## src/rtl/scan_ctrl_pkg.sv

```systemverilog
// Shared constants, FSM encoding and helpers for the scan controller.
package scan_ctrl_pkg;

   localparam logic [7:0] CMD_MOVE_RANGE = 8'hF0;
   localparam logic [7:0] CMD_MOVE       = 8'hF1;

   localparam logic [7:0] ST_OK      = 8'hA0;
   localparam logic [7:0] ST_TIMEOUT = 8'hAE;

   typedef enum logic [2:0] {
      IDLE,
      RX_POS,
      SETTLE,
      TRIG,
      WAIT_ECHO,
      MEASURE,
      REPLY
   } state_e;

   // Saturate a received position byte at the mechanical limit.
   function automatic logic [7:0] clamp_pos(input logic [7:0] b, input logic [7:0] max);
      return (b > max) ? max : b;
   endfunction

endpackage

```

## src/rtl/scan_ctrl_servo_pwm.sv

```systemverilog
// One servo channel: shadow/active position pair and pulse comparator.
// The active position only changes at the frame wrap, so a pulse in
// flight is never cut short or stretched.
module servo_pwm #(
   parameter int PULSE_BASE_CYC = 25_000,
   parameter int PULSE_STEP_CYC = 555,
   parameter int POS_RESET      = 90
) (
   input  logic        clk,
   input  logic        rst_i,
   input  logic [31:0] cnt_i,
   input  logic        wrap_i,
   input  logic        ld_i,
   input  logic [7:0]  pos_i,
   output logic        servo_o
);

   logic [7:0]  shadow_q;
   logic [7:0]  active_q;
   logic [31:0] width;

   // Shadow takes commits at any time; active follows it at the wrap.
   // A commit landing on the wrap cycle goes straight to active.
   always_ff @(posedge clk) begin
      if (rst_i) begin
         shadow_q <= 8'(POS_RESET);
         active_q <= 8'(POS_RESET);
      end else begin
         if (ld_i)   shadow_q <= pos_i;
         if (wrap_i) active_q <= ld_i ? pos_i : shadow_q;
      end
   end

   assign width   = 32'(PULSE_BASE_CYC) + 32'(active_q) * 32'(PULSE_STEP_CYC);
   assign servo_o = (cnt_i < width);

endmodule

```

## src/rtl/scan_ctrl.sv

```systemverilog
// Command-frame decoder driving NUM_SERVO PWM channels, one-shot
// ultrasonic ranging and a 4-byte UART result frame.
module scan_ctrl
   import scan_ctrl_pkg::*;
#(
   parameter int NUM_SERVO        = 2,
   parameter int SERVO_PERIOD_CYC = 1_000_000,
   parameter int PULSE_BASE_CYC   = 25_000,
   parameter int PULSE_STEP_CYC   = 555,
   parameter int POS_MAX          = 180,
   parameter int POS_RESET        = 90,
   parameter int SETTLE_CYC       = 500_000,
   parameter int TRIG_CYC         = 500,
   parameter int ECHO_TIMEOUT_CYC = 2_000_000,
   parameter int BYTE_TIMEOUT_CYC = 50_000,
   parameter int CNT_W            = 24
) (
   input  logic                 clk,
   input  logic                 rst_i,
   input  logic [7:0]           rx_data,
   input  logic                 rx_new,
   output logic [7:0]           tx_data,
   output logic                 tx_new,
   input  logic                 tx_busy,
   output logic [NUM_SERVO-1:0] servo,
   input  logic                 cap_sig,
   output logic                 trig,
   output logic                 busy
);

   localparam int               IDXW      = (NUM_SERVO > 1) ? $clog2(NUM_SERVO) : 1;
   localparam logic [IDXW-1:0]  IDX_LAST  = IDXW'(NUM_SERVO - 1);
   localparam logic [7:0]       POS_MAX_B = 8'(POS_MAX);

   // ---------------- shared PWM frame counter ----------------
   logic [31:0] fcnt_q, fcnt_d;
   logic        wrap;

   assign wrap   = (fcnt_q == 32'(SERVO_PERIOD_CYC - 1));
   assign fcnt_d = wrap ? '0 : fcnt_q + 32'd1;

   // Free-running frame counter, restarted by reset.
   always_ff @(posedge clk) begin
      if (rst_i) fcnt_q <= '0;
      else       fcnt_q <= fcnt_d;
   end

   // ---------------- echo synchroniser ----------------
   logic [1:0] sync_q;
   logic       echo;

   // Two-flop synchroniser for the asynchronous echo pin.
   always_ff @(posedge clk) begin
      if (rst_i) sync_q <= '0;
      else       sync_q <= {sync_q[0], cap_sig};
   end

   assign echo = sync_q[1];

   // ---------------- FSM state ----------------
   state_e                         state_q, state_d;
   logic                           mode_q, mode_d;      // 1 = range after move
   logic [IDXW-1:0]                idx_q, idx_d;
   logic [NUM_SERVO-1:0][7:0]      stage_q, stage_d;
   logic [31:0]                    tmr_q, tmr_d;        // settle/trig/gap/echo timer
   logic [CNT_W-1:0]               meas_q, meas_d;
   logic [7:0]                     status_q, status_d;
   logic [23:0]                    res_q, res_d;
   logic [1:0]                     bidx_q, bidx_d;
   logic                           tx_new_q, tx_new_d;
   logic [7:0]                     tx_data_q, tx_data_d;
   logic                           trig_q, trig_d;
   logic                           commit;
   logic [7:0]                     reply_byte;

   // Select the reply byte for the current index, MSB of result first.
   always_comb begin
      reply_byte = res_q[7:0];
      case (bidx_q)
         2'd0:    reply_byte = status_q;
         2'd1:    reply_byte = res_q[23:16];
         2'd2:    reply_byte = res_q[15:8];
         default: reply_byte = res_q[7:0];
      endcase
   end

   // Next-state and datapath decisions for the frame/ranging sequence.
   always_comb begin
      state_d   = state_q;
      mode_d    = mode_q;
      idx_d     = idx_q;
      stage_d   = stage_q;
      tmr_d     = tmr_q + 32'd1;
      meas_d    = meas_q;
      status_d  = status_q;
      res_d     = res_q;
      bidx_d    = bidx_q;
      tx_new_d  = 1'b0;
      tx_data_d = tx_data_q;
      commit    = 1'b0;

      case (state_q)
         IDLE: begin
            tmr_d = '0;
            if (rx_new && (rx_data == CMD_MOVE_RANGE || rx_data == CMD_MOVE)) begin
               mode_d  = (rx_data == CMD_MOVE_RANGE);
               idx_d   = '0;
               state_d = RX_POS;
            end
         end
         RX_POS: begin
            if (rx_new) begin
               stage_d[idx_q] = clamp_pos(rx_data, POS_MAX_B);
               tmr_d          = '0;
               if (idx_q == IDX_LAST) begin
                  commit  = 1'b1;
                  state_d = mode_q ? SETTLE : IDLE;
               end else begin
                  idx_d = idx_q + 1'b1;
               end
            end else if (tmr_q >= 32'(BYTE_TIMEOUT_CYC)) begin
               state_d = IDLE;            // stalled frame: discard, no commit
            end
         end
         SETTLE: begin
            if (tmr_q == 32'(SETTLE_CYC - 1)) begin
               tmr_d   = '0;
               state_d = TRIG;
            end
         end
         TRIG: begin
            if (tmr_q == 32'(TRIG_CYC - 1)) begin
               tmr_d   = '0;              // timeout window starts here
               state_d = WAIT_ECHO;
            end
         end
         WAIT_ECHO: begin
            meas_d = '0;
            if (tmr_q >= 32'(ECHO_TIMEOUT_CYC - 1)) begin
               status_d = ST_TIMEOUT;
               res_d    = 24'({CNT_W{1'b1}});
               bidx_d   = '0;
               state_d  = REPLY;
            end else if (echo) begin
               meas_d  = CNT_W'(1);       // this high cycle already counts
               state_d = MEASURE;
            end
         end
         MEASURE: begin
            if (!echo) begin
               status_d = ST_OK;
               res_d    = 24'(meas_q);
               bidx_d   = '0;
               state_d  = REPLY;
            end else if (tmr_q >= 32'(ECHO_TIMEOUT_CYC - 1)) begin
               status_d = ST_TIMEOUT;
               res_d    = 24'({CNT_W{1'b1}});
               bidx_d   = '0;
               state_d  = REPLY;
            end else begin
               meas_d = meas_q + CNT_W'(1);
            end
         end
         REPLY: begin
            // The gap after each strobe gives the UART a cycle to raise busy.
            if (!tx_new_q && !tx_busy) begin
               tx_new_d  = 1'b1;
               tx_data_d = reply_byte;
               bidx_d    = bidx_q + 2'd1;
               if (bidx_q == 2'd3) state_d = IDLE;
            end
         end
         default: state_d = IDLE;
      endcase

      trig_d = (state_d == TRIG);
   end

   // FSM and datapath registers.
   always_ff @(posedge clk) begin
      if (rst_i) begin
         state_q   <= IDLE;
         mode_q    <= 1'b0;
         idx_q     <= '0;
         stage_q   <= '0;
         tmr_q     <= '0;
         meas_q    <= '0;
         status_q  <= '0;
         res_q     <= '0;
         bidx_q    <= '0;
         tx_new_q  <= 1'b0;
         tx_data_q <= '0;
         trig_q    <= 1'b0;
      end else begin
         state_q   <= state_d;
         mode_q    <= mode_d;
         idx_q     <= idx_d;
         stage_q   <= stage_d;
         tmr_q     <= tmr_d;
         meas_q    <= meas_d;
         status_q  <= status_d;
         res_q     <= res_d;
         bidx_q    <= bidx_d;
         tx_new_q  <= tx_new_d;
         tx_data_q <= tx_data_d;
         trig_q    <= trig_d;
      end
   end

   // ---------------- servo channels ----------------
   for (genvar i = 0; i < NUM_SERVO; i++) begin : g_ch
      servo_pwm #(
         .PULSE_BASE_CYC (PULSE_BASE_CYC),
         .PULSE_STEP_CYC (PULSE_STEP_CYC),
         .POS_RESET      (POS_RESET)
      ) u_pwm (
         .clk     (clk),
         .rst_i   (rst_i),
         .cnt_i   (fcnt_q),
         .wrap_i  (wrap),
         .ld_i    (commit),
         .pos_i   (stage_d[i]),
         .servo_o (servo[i])
      );
   end

   assign tx_new  = tx_new_q;
   assign tx_data = tx_data_q;
   assign trig    = trig_q;
   assign busy    = (state_q != IDLE);

endmodule

```

## config.mk

```make
export PLATFORM = ihp-sg13g2
export DESIGN_NAME = scan_ctrl
export DESIGN_NICKNAME = d
export VERILOG_FILES = /design/src/rtl/scan_ctrl_pkg.sv /design/src/rtl/scan_ctrl_servo_pwm.sv /design/src/rtl/scan_ctrl.sv
export SDC_FILE = /design/constraint.sdc
export NUM_CORES = 1
export LEC_CHECK = 0
export BUFFER_PORTS_ARGS = -buffer_cell sg13g2_buf_2
export CORE_ASPECT_RATIO = 1.75
export CORE_MARGIN = 17
export CORE_UTILIZATION = 60
export CTS_CLUSTER_DIAMETER = 60
export DETAILED_ROUTE_END_ITERATION = 8
export PLACE_DENSITY_LB_ADDON = 0.12
export SLEW_MARGIN = 25
export SYNTH_ARGS = -nofsm -noshare
export SYNTH_HDL_FRONTEND = slang
export SYNTH_SLANG_ARGS = --single-unit
export TNS_END_PERCENT = 50
```

## constraint.sdc

```tcl
create_clock -name clk -period 5.34 [get_ports clk]
set_clock_uncertainty 0.1 [all_clocks]
set_input_delay 0 -clock clk [delete_from_list [all_inputs] [get_ports clk]]
set_output_delay 0 -clock clk [all_outputs]
set_load 0.03 [all_outputs]
```

# [Word-level counts from Yosys, hierarchy flattened]
# Cells that the tools add are included.
[op_classes] eq_ne=20 n_mux=50 n_bitwise=1 reduce_logical=19 n_lt_le_gt_ge=7 n_addsub=7 multipliers=2
[op_table] cell="$pmux W32 S4" count=1
[op_table] cell="$mux W24" count=4
[op_table] cell="$mux W32" count=3
[op_table] cell="$pmux W24 S2" count=2
[op_table] cell="$add A32 B1 Y32 const B" count=2
[op_table] cell="$lt A32 B32 Y1" count=2
[op_table] cell="$mux W8" count=6
[op_table] cell="$add A15 B18 Y19 const A" count=2
[op_table] cell="$mul A8 B10 Y18 const B" count=2
[op_table] cell="$mux W3" count=12
[op_table] cell="$eq A32 B19 Y1 const B" count=1
[op_table] cell="$eq A32 B20 Y1 const B" count=1
[op_table] cell="$eq A32 B9 Y1 const B" count=1
[op_table] cell="$ge A32 B16 Y1 const B" count=1
[op_table] cell="$ge A32 B21 Y1 const B" count=1
[op_table] cell="$mux W16" count=2
[op_table] cell="$add A24 B1 Y24 const B" count=1
[op_table] cell="$pmux W8 S3" count=1
[op_table] cell="$pmux W3 S7" count=1
[op_table] cell="$bwmux W16" count=1
[op_table] cell="$eq A8 B8 Y1 const B" count=2
[op_table] cell="$pmux W8 S2" count=1
[op_table] cell="$ne A2 B2 Y1 const B" count=5
[op_table] cell="$eq A3 B2 Y1 const B" count=3
[op_table] cell="other kinds (25)" count=48
[word_totals] elab_cells=125 in_bits=13 regBits=187 out_inout_bits=13

# [Depth between registers and ports, before layout]
# Gate-level depths: netlist (run 1).
[depth] word_depth=8 depth_mapped=21 depth_no_buf=14

# [Hierarchy]
# From an unflattened synthesis (run 1), not the netlist that was laid out.
[unflattened] hier_cells=2001 hier_area_um2=27542.1
[by_module_without_submodules] mod="scan_ctrl" seq_area_each_um2=7593.3 n_inst=1 cells_each=875 area_each_um2=14676.6
[by_module_without_submodules] mod="servo_pwm (g_ch[1].u_pwm)" seq_area_each_um2=783.8 n_inst=1 cells_each=577 area_each_um2=6703.1
[by_module_without_submodules] mod="servo_pwm (g_ch[0].u_pwm)" seq_area_each_um2=783.8 n_inst=1 cells_each=549 area_each_um2=6162.4

# [Least setup slack after synthesis (run 1)]
# OpenSTA, ideal clock, no wires.
[synth_path] path_kind="register to register" from="register tmr_q[2]" to="register tmr_q[31]" slack_ns=2.852 arrival_ns=2.268 stages_incl_launch_ff=20 path_buffers=6 period_less_slack_ns=2.488 setup_ns=0.120 t_required_ns=5.120 path_cell_list="dfrbpq_1 buf_4 and4_1 buf_8 nand3_1 buf_4 nor4_2 and3_2 buf_4 nor2b_2 and2_2 buf_8 and3_2 buf_2 nand3_1 nor2_2 nand4_1 or2_1 xor2_1 nor2_2"
[synth_via] elab_chain_cells=3 word_cells_on_any_way=7 cone_classes="add/sub: 1; eq/ne: 2; mux: 4"
[synth_lines] item="from (decl)" line="scan_ctrl.sv:65" source="logic [31:0] tmr_q, tmr_d;"
[synth_lines] item="from (signal assigned)" line="scan_ctrl.sv:199" source="tmr_q <= tmr_d;"
[synth_lines] item="$add A32 B1 Y32, or another cell as far along" line="scan_ctrl.sv:93" source="tmr_d = tmr_q + 32'd1;"
[synth_lines] item="$mux W32 (on tied branches)" line="scan_ctrl.sv:132, scan_ctrl.sv:112, scan_ctrl.sv:126"
[synth_lines] item="$pmux W32 S4 *" line="scan_ctrl.sv:102" source="case (state_q)"
# Mark *: on every way between the ends. The rest lies on a longest branch, timed or not.
# A chain may end at the register's enable or synchronous reset.

# [Worst setup path after layout (run 1)]
[layout_path] from="register g_ch[1].u_pwm.active_q[6]" to="output port servo[1]"
[layout_via] elab_chain_cells=3
[layout_lines] item="from (decl)" line="scan_ctrl_servo_pwm.sv:19" source="logic [7:0] active_q;"
[layout_lines] item="from (signal assigned)" line="scan_ctrl_servo_pwm.sv:27" source="active_q <= 8'(POS_RESET);"
[layout_lines] item="from (signal assigned)" line="scan_ctrl_servo_pwm.sv:30" source="if (wrap_i) active_q <= ld_i ? pos_i : shadow_q;"
[layout_lines] item="$mul A8 B10 Y18" line="scan_ctrl_servo_pwm.sv:34" source="assign width = 32'(PULSE_BASE_CYC) + 32'(active_q) * 32'(PULSE_STEP_CYC);"
[layout_lines] item="$add A15 B18 Y19" line="scan_ctrl_servo_pwm.sv:34"
[layout_lines] item="$lt A32 B32 Y1" line="scan_ctrl_servo_pwm.sv:35" source="assign servo_o = (cnt_i < width);"
[layout_lines] item="to (decl)" line="scan_ctrl.sv:25" source="output logic [NUM_SERVO-1:0] servo,"
# No other way between the ends.

==> results of run 1 <==
[worst paths after layout]
path                                                 end  depth (start not counted)
worst max-delay path                            servo[1]                         19
worst max register to register     fcnt_q[24]$_SDFF_PP0_                          9
worst min register to register      sync_q[1]$_SDFF_PP0_                          1
worst min-delay path            status_q[7]$_SDFFE_PP0P_                          3
[flip-flops by register name (all words and copies together) (netlist names)]
register	count
fcnt_q	32
tmr_q	32
meas_q	24
res_q	24
g_ch.u_pwm.active_q	16
g_ch.u_pwm.shadow_q	16
stage_q	8
status_q	8
tx_data	8
state_q	3
bidx_q	2
sync_q	2
idx_q	1
mode_q	1
trig	1
tx_new	1
[worst max-delay path: stages (launching register included)]
cell	delay (ns)
dfrbpq_1	0.20
buf_1	0.19
buf_1	0.23
buf_1	0.21
buf_1	0.18
nand2b_1	0.11
o21ai_1	0.07
o21ai_1	0.13
a21oi_1	0.15
o21ai_1	0.20
nand2_1	0.19
and2_1	0.13
a221oi_1	0.26
mux2_1	0.26
o21ai_1	0.10
a22oi_1	0.08
o21ai_1	0.08
nor2_1	0.06
a21oi_1	0.07
buf_2	0.13
[power by group through the flow]
stage / clock, mW / sequential [mW] / combinational (mW)
final: 1.33 / 1.80 / 0.0559
after global routing: 1.40 / 1.80 / 0.0631
after CTS: 1.35 / 1.80 / 0.0536
after detailed placement: 0 / 1.82 / 0.0469
after global placement: 0 / 1.82 / 0.0462
after floorplan: 0 / 1.82 / 0.0382
[area by class of cell]
| cell class | instances | area [um^2] |
|---|---|---|
| fillers | 2159 | 14100 |
| multi-input cells | 1366 | 13900 |
| flip-flops and latches | 179 | 8770 |
| clock buffers | 49 | 1500 |
| repair buffers | 173 | 1470 |
| tie cells | 179 | 1300 |
| inverters | 55 | 310 |
| clock inverters | 13 | 70.8 |
[cell families (layout without fill, tap and decap cells)]
family,Yosys count,after routing,share of synthesized area
buf+inv,286,290,0.0992
mux,31,31,0.0287
compound gates,355,355,0.144
simple gates,812,812,0.282
other cells,1,179,0.000289
flops,179,179,0.349
xor+xnor,168,168,0.0971
[Yosys cell counts (all sizes together), types with 14 or more instances]
library cell	number	area, um^2
or2	30	272
o21ai	134	1220
mux2	23	417
and2	54	492
dfrbpq	179	8770
nor3	75	695
nand2b	46	417
a21oi	108	980
inv	55	310
xnor2	115	1670
a221oi	34	494
or3	15	191
a22oi	45	488
nand3b	14	178
xor2	53	769
a21o	34	432
nor4	23	283
buf	231	2180
nor2b	36	334
nand4	32	348
nand2	159	1150
nand3	78	708
nor2	224	1650
[stage by stage]
stage / area (um^2) / utilization / hold slack [ns]
floorplan: 26400 / - / -0.00987
global placement: 25400 / 0.614 / 0.0528
detailed placement: 25400 / 0.614 / 0.0612
CTS: 27300 / 0.660 / 0.0733
global route: 27300 / 0.660 / 0.0891
finish: 27300 / 0.660 / 0.0861
[routing by layer]
| metal | vias up | share of wire |
|---|---|---|
| Metal4 | 11 | 0.094 |
| Metal2 | 5771 | 0.58 |
| Metal3 | 662 | 0.32 |
| Metal1 | 6484 | - |
| Metal5 | - | 0.0019 |
==> impl_metrics.json, run 1 <==
{
  "timing.final.hold_violations": 0,
  "internal_power_mw": 2.71,
  "place_ws_ns": 2.27,
  "ys_warn_count": 1,
  "clock_path_buffers": 3,
  "metal3_usage": 0.129,
  "worstSetupStartpointType": "flip-flop",
  "place_inst": 1933,
  "synthesis.area_mm2": 0.0251,
  "die_w_um": 189,
  "slew_headroom": 0.660,
  "power_switching_mw": 0.475,
  "grt_util_all_layers": 0.115,
  "ys_types": 38,
  "drt-pass1-iter-count": 5,
  "cts_setup_buffers": 0,
  "ir_worst_vdd_mv": 14.5,
  "hold_class": "primary input to flip-flop",
  "min_from": "rst_i",
  "syn2layout_area_growth_pct": 8.59,
  "power_density_mw_per_mm2": 117,
  "insertion_delay_ns": 0.39,
  "taps": 0,
  "clock_tree.root_cell": "buf_8",
  "fin_crit_sh": 0.652,
  "grt_first_pass_wirelength_um": 78500,
  "syn_avg_cell_area_um2": 13.7,
  "num_vias": 12928,
  "wl_metal4_um": 4630,
  "ant_nets": 0,
  "nNetsFinal": 2016,
  "dieArea_mm2": 0.0575,
  "antennaDiodeCount": 0,
  "fin_total_pwr_mw": 3.19,
  "detail_route.wl_per_cell_um": 24.5,
  "slew_violations": 0,
  "grtUsagemetal4": 0.00903,
  "metal2_length_um": 28800,
  "cts_made_buffers": 49,
  "routed_via_density": 6.42,
  "place_congestion": 0.496,
  "dp_hpwl_um": 39800,
  "cap_violations": 0,
  "synth_seq_cells": 179,
  "rsz0062_at_grt": "false",
  "busiest_layer": "Metal2",
  "drv_fanout": 1,
  "final-setup-viol-count": 0,
  "grt_pass1_vias": 11988,
  "crit_arrival_ns": 3.38,
  "synth_top_flop_cell": "dfrbpq_1",
  "fin_cells": 2014,
  "path_max_fanout": 8,
  "cts.clk_slew.worst_paths_ns": 0.03,
  "critPathRequiredTime_ns": 5.24,
  "cts_tree": "done",
  "fp-row-count": 71,
  "wl_metal3_um": 15800,
  "r2r_slack_ns": 2.45,
  "min_period_ns": 3.48,
  "cts_hold_buffers": 19,
  "swShare": 0.149,
  "startpoint": "g_ch[1].u_pwm.active_q[6]$_SDFFE_PP1P_",
  "power_frac_seq": 0.565,
  "fin_setup_tns_ns": 0,
  "drt_iter0_markers": 1023,
  "syn_inst": 1832,
  "outcome": "complete, but fails checks",
  "clockPowerShare": 0.417,
  "combPwrFrac": 0.018,
  "antenna_found_initial": 0,
  "leakagePower_nw": 1010,
  "worst_pin_slew_ns": 0.853,
  "design.core.area_mm2": 0.0414,
  "crit_path_end_kind": "primary output",
  "ys_seq_area_frac": 0.349,
  "portBuffers": 25,
  "grt_max_degree": 17,
  "h-tree-depth": 5,
  "grt_overflow": 0,
  "metal2_usage": 0.351,
  "start_util": 0.608,
  "layout_setup_ws_ns": 1.86,
  "route.detailed.drc": 0,
  "cts_resized": 0,
  "dieHeight_um": 305,
  "layout_commonest_cell": "nor2_1",
  "violations": "fanout limit",
  "numClockSinks": 179,
  "timing.fmax_mhz": 287,
  "final_cell_mix": "nor2_1 (216), dfrbpq_1 (179), tiehi (179), nand2_1 (159), o21ai_1 (134)",
  "layout-drive-gt1-share": 0.0501,
  "worstReg2RegStart": "fcnt_q[2]$_SDFF_PP0_",
  "routed_wl_um": 49400,
  "crit_type": "flip-flop to primary output",
  "io_pins": 26
}
(Power assumes the default switching activity.)
==> run 2: changes to the inputs <==
--- a/config.mk
+++ b/config.mk
@@ -8,7 +8,7 @@
 export BUFFER_PORTS_ARGS = -buffer_cell sg13g2_buf_2
 export CORE_ASPECT_RATIO = 1.75
 export CORE_MARGIN = 17
-export CORE_UTILIZATION = 60
+export CORE_UTILIZATION = 58
 export CTS_CLUSTER_DIAMETER = 60
 export DETAILED_ROUTE_END_ITERATION = 8
 export PLACE_DENSITY_LB_ADDON = 0.12
==> constraint.sdc (replaced) <==
create_clock -name clk -period 3.15 [get_ports clk]
set_clock_uncertainty 0.1 [all_clocks]
set_input_delay 0 -clock clk [delete_from_list [all_inputs] [get_ports clk]]
set_output_delay 0 -clock clk [all_outputs]
set_load 0.03 [all_outputs]
==> run 2 against run 1 <==
- the flow still finishes with violations (fanout limit)
- total power is 70% higher
- non-clock buffer count rose by 105
- register-to-register slack worse by 2.0 ns
- first-iteration DRC count grew 26%
- largest cell class unchanged
- highest routed layer unchanged
- routed wire length grew 15%
- sequential share of layout area decreased by 1.3 points
- critical path type unchanged
- design area rose by 4.5%
==> impl_metrics.json, run 2 (synthesis gave the netlist of run 1 again) <==
{
  "numClockSinks": 179,
  "leakagePower_nw": 1020,
  "drt_iter0_markers": 1289,
  "start_util": 0.588,
  "routed_wl_um": 56600,
  "worstSetupStartpointType": "flip-flop",
  "critPathRequiredTime_ns": 3.05,
  "grt_pass1_vias": 12260,
  "layout-drive-gt1-share": 0.102,
  "violations": "fanout limit",
  "routed_via_density": 6.55,
  "slew_violations": 0,
  "crit_type": "flip-flop to primary output",
  "insertion_delay_ns": 0.39,
  "crit_arrival_ns": 2.95,
  "dieHeight_um": 309,
  "antenna_found_initial": 0,
  "cts_tree": "done",
  "num_vias": 13889,
  "grt_first_pass_wirelength_um": 84400,
  "io_pins": 26,
  "outcome": "complete, but fails checks",
  "hold_class": "primary input to flip-flop",
  "die_w_um": 191,
  "postLayoutCellArea_mm2": 0.0285,
  "clock_tree.root_cell": "buf_8",
  "crit_family": "compound AO/OA/AOI/OAI gates",
  "dieArea_mm2": 0.0592,
  "place_congestion": 0.562,
  "drt-pass1-iter-count": 7,
  "nNetsFinal": 2121,
  "ir_worst_vdd_mv": 5.56,
  "final-setup-viol-count": 0,
  "final_cell_mix": "nor2_1 (213), tiehi (179), buf_1 (176), dfrbpq_1 (166), nand2_1 (154)",
  "portBuffers": 25,
  "route.detailed.drc": 0,
  "ant_nets": 0,
  "drv_fanout": 1,
  "timing.final.hold_violations": 0,
  "fin_crit_sh": 0.968,
  "min_period_ns": 3.05,
  "grt_max_degree": 17,
  "critPathMaxStageDelay_ns": 0.21,
  "place_ws_ns": 0.131,
  "antennaDiodeCount": 0,
  "reg_top3": "fcnt_q (32), tmr_q (32)",
  "postPlaceCellArea_mm2": 0.0256,
  "fillCellCount": 2257,
  "cap_violations": 0,
  "critPathBufInv": 6,
  "power_density_mw_per_mm2": 190,
  "cp_common_cell": "buf_2",
  "grt_overflow": 0,
  "crit_path_end_kind": "primary output",
  "path_max_fanout": 8,
  "crit_slowest_cell": "dfrbpq_2",
  "layout_setup_ws_ns": 0.102,
  "h-tree-depth": 5,
  "crit_chain": "buf_8 -> buf_2 -> buf_2 -> or2_1 -> mux2_1 -> a22oi_1 -> a21o_1 -> nand3_1 -> o21ai_1 -> a21oi_2 -> xnor2_1 -> buf_4 -> and2_1 -> a21o_1 -> nor3_2 -> nor4_2 -> buf_2 -> nor3_1 -> or2_1 -> buf_4",
  "cts.clk_slew.worst_paths_ns": 0.03,
  "syn2layout_area_growth_pct": 13.5,
  "cts_made_buffers": 49,
  "grt_util_all_layers": 0.125,
  "clock_path_buffers": 3,
  "slew_headroom": 0.825,
  "taps": 0,
  "dp_hpwl_um": 45500,
  "worst_pin_slew_ns": 0.440,
  "layout_commonest_cell": "nor2_1",
  "detail_route.wl_per_cell_um": 26.7,
  "fp-row-count": 72,
  "design.core.area_mm2": 0.0427,
  "timing.fmax_mhz": 328
}
-- run 2: cell count changes in the layout (fill, tap and decap cells not counted), moves of 7 or more --
cell      previous run  this run
dfrbpq_1           179       166
dfrbpq_2             0        13
buf_4                0        12
a21oi_1            108        98
buf_2               25        66
buf_1              129       176
a21oi_2              0        10
buf_8               33        40
-- run 2: routing by layer --
layer | routed length, um | track usage | vias up
Metal1 | - | - | 6696
Metal2 | 30600 | 0.375 | 6228
Metal3 | 15900 | 0.122 | 951
Metal4 | 10100 | 0.0355 | 14
Metal5 | 20 | 0 | -
-- run 2: where the power goes --
| group | internal [mW] | switching (mW) | total [mW] |
|---|---|---|---|
| Sequential | 3.05 | 0.00457 | 3.06 |
| Combinational | 0.0279 | 0.0713 | 0.0994 |
| Clock | 1.52 | 0.733 | 2.25 |
| Total | 4.60 | 0.809 | 5.41 |
-- run 2: worst reg2reg max path, stage by stage (launching register included) --
cell	delay, ns
dfrbpq_1	0.22
or4_1	0.24
o21ai_1	0.10
a221oi_1	0.09
nor2_2	0.13
and2_1	0.19
o21ai_1	0.16
nor2_2	0.18
and4_1	0.23
and3_2	0.19
and3_2	0.18
and4_1	0.23
nand3_1	0.16
nor3_2	0.09
a21o_1	0.08
-- run 2: final timing paths --
| check | startpoint | cells after the start | end | slack (ns) |
|---|---|---|---|---|
| worst max-delay path | g_ch[0].u_pwm.active_q[4]$_SDFFE_PP1P_ | 20 | servo[0] | 0.10 |
| worst min-delay path | rst_i | 3 | fcnt_q[5]$_SDFF_PP0_ | 0.1 |
| worst max register to register | tmr_q[10]$_SDFF_PP0_ | 14 | meas_q[23]$_SDFFE_PP0P_ | 0.45 |
| worst min register to register | sync_q[0]$_SDFF_PP0_ | 1 | sync_q[1]$_SDFF_PP0_ | 0.16 |
-- run 2: cell type report --
type	count	area (um^2)	share of cell area
clock buffer	49	1500	0.0528
inverter	55	316	0.0111
tie	179	1300	0.0456
sequential	179	8790	0.308
clock inverter	13	70.8	0.00248
timing repair buffer	278	2490	0.0874
multi-input combinational	1366	14000	0.492
-- run 2: stage by stage --
stage	cells	power [mW]	setup TNS [ns]	hold WS [ns]	utilization
2_1_floorplan	2010	3.15	0	-0.00987	-
3_3_place_gp	1956	3.17	0	0.0576	0.599
3_5_place_dp	1956	3.17	0	0.0602	0.599
4_1_cts	2046	5.43	-0.00234	0.0904	0.645
5_1_grt	2119	5.56	-0.185	0.0355	0.667
6_report	2119	5.41	0	0.0993	0.667
-- run 2: what timing repair did --
| item | 4_1_cts | 5_1_grt |
|---|---|---|
| gates resized for setup | 11 | 105 |
| pin swaps | 6 | 70 |
| hold endpoints to repair | 43 | 0 |
| setup buffers | 11 | 74 |
| hold buffers | 17 | 0 |
| setup endpoints to repair | 2 | 2 |
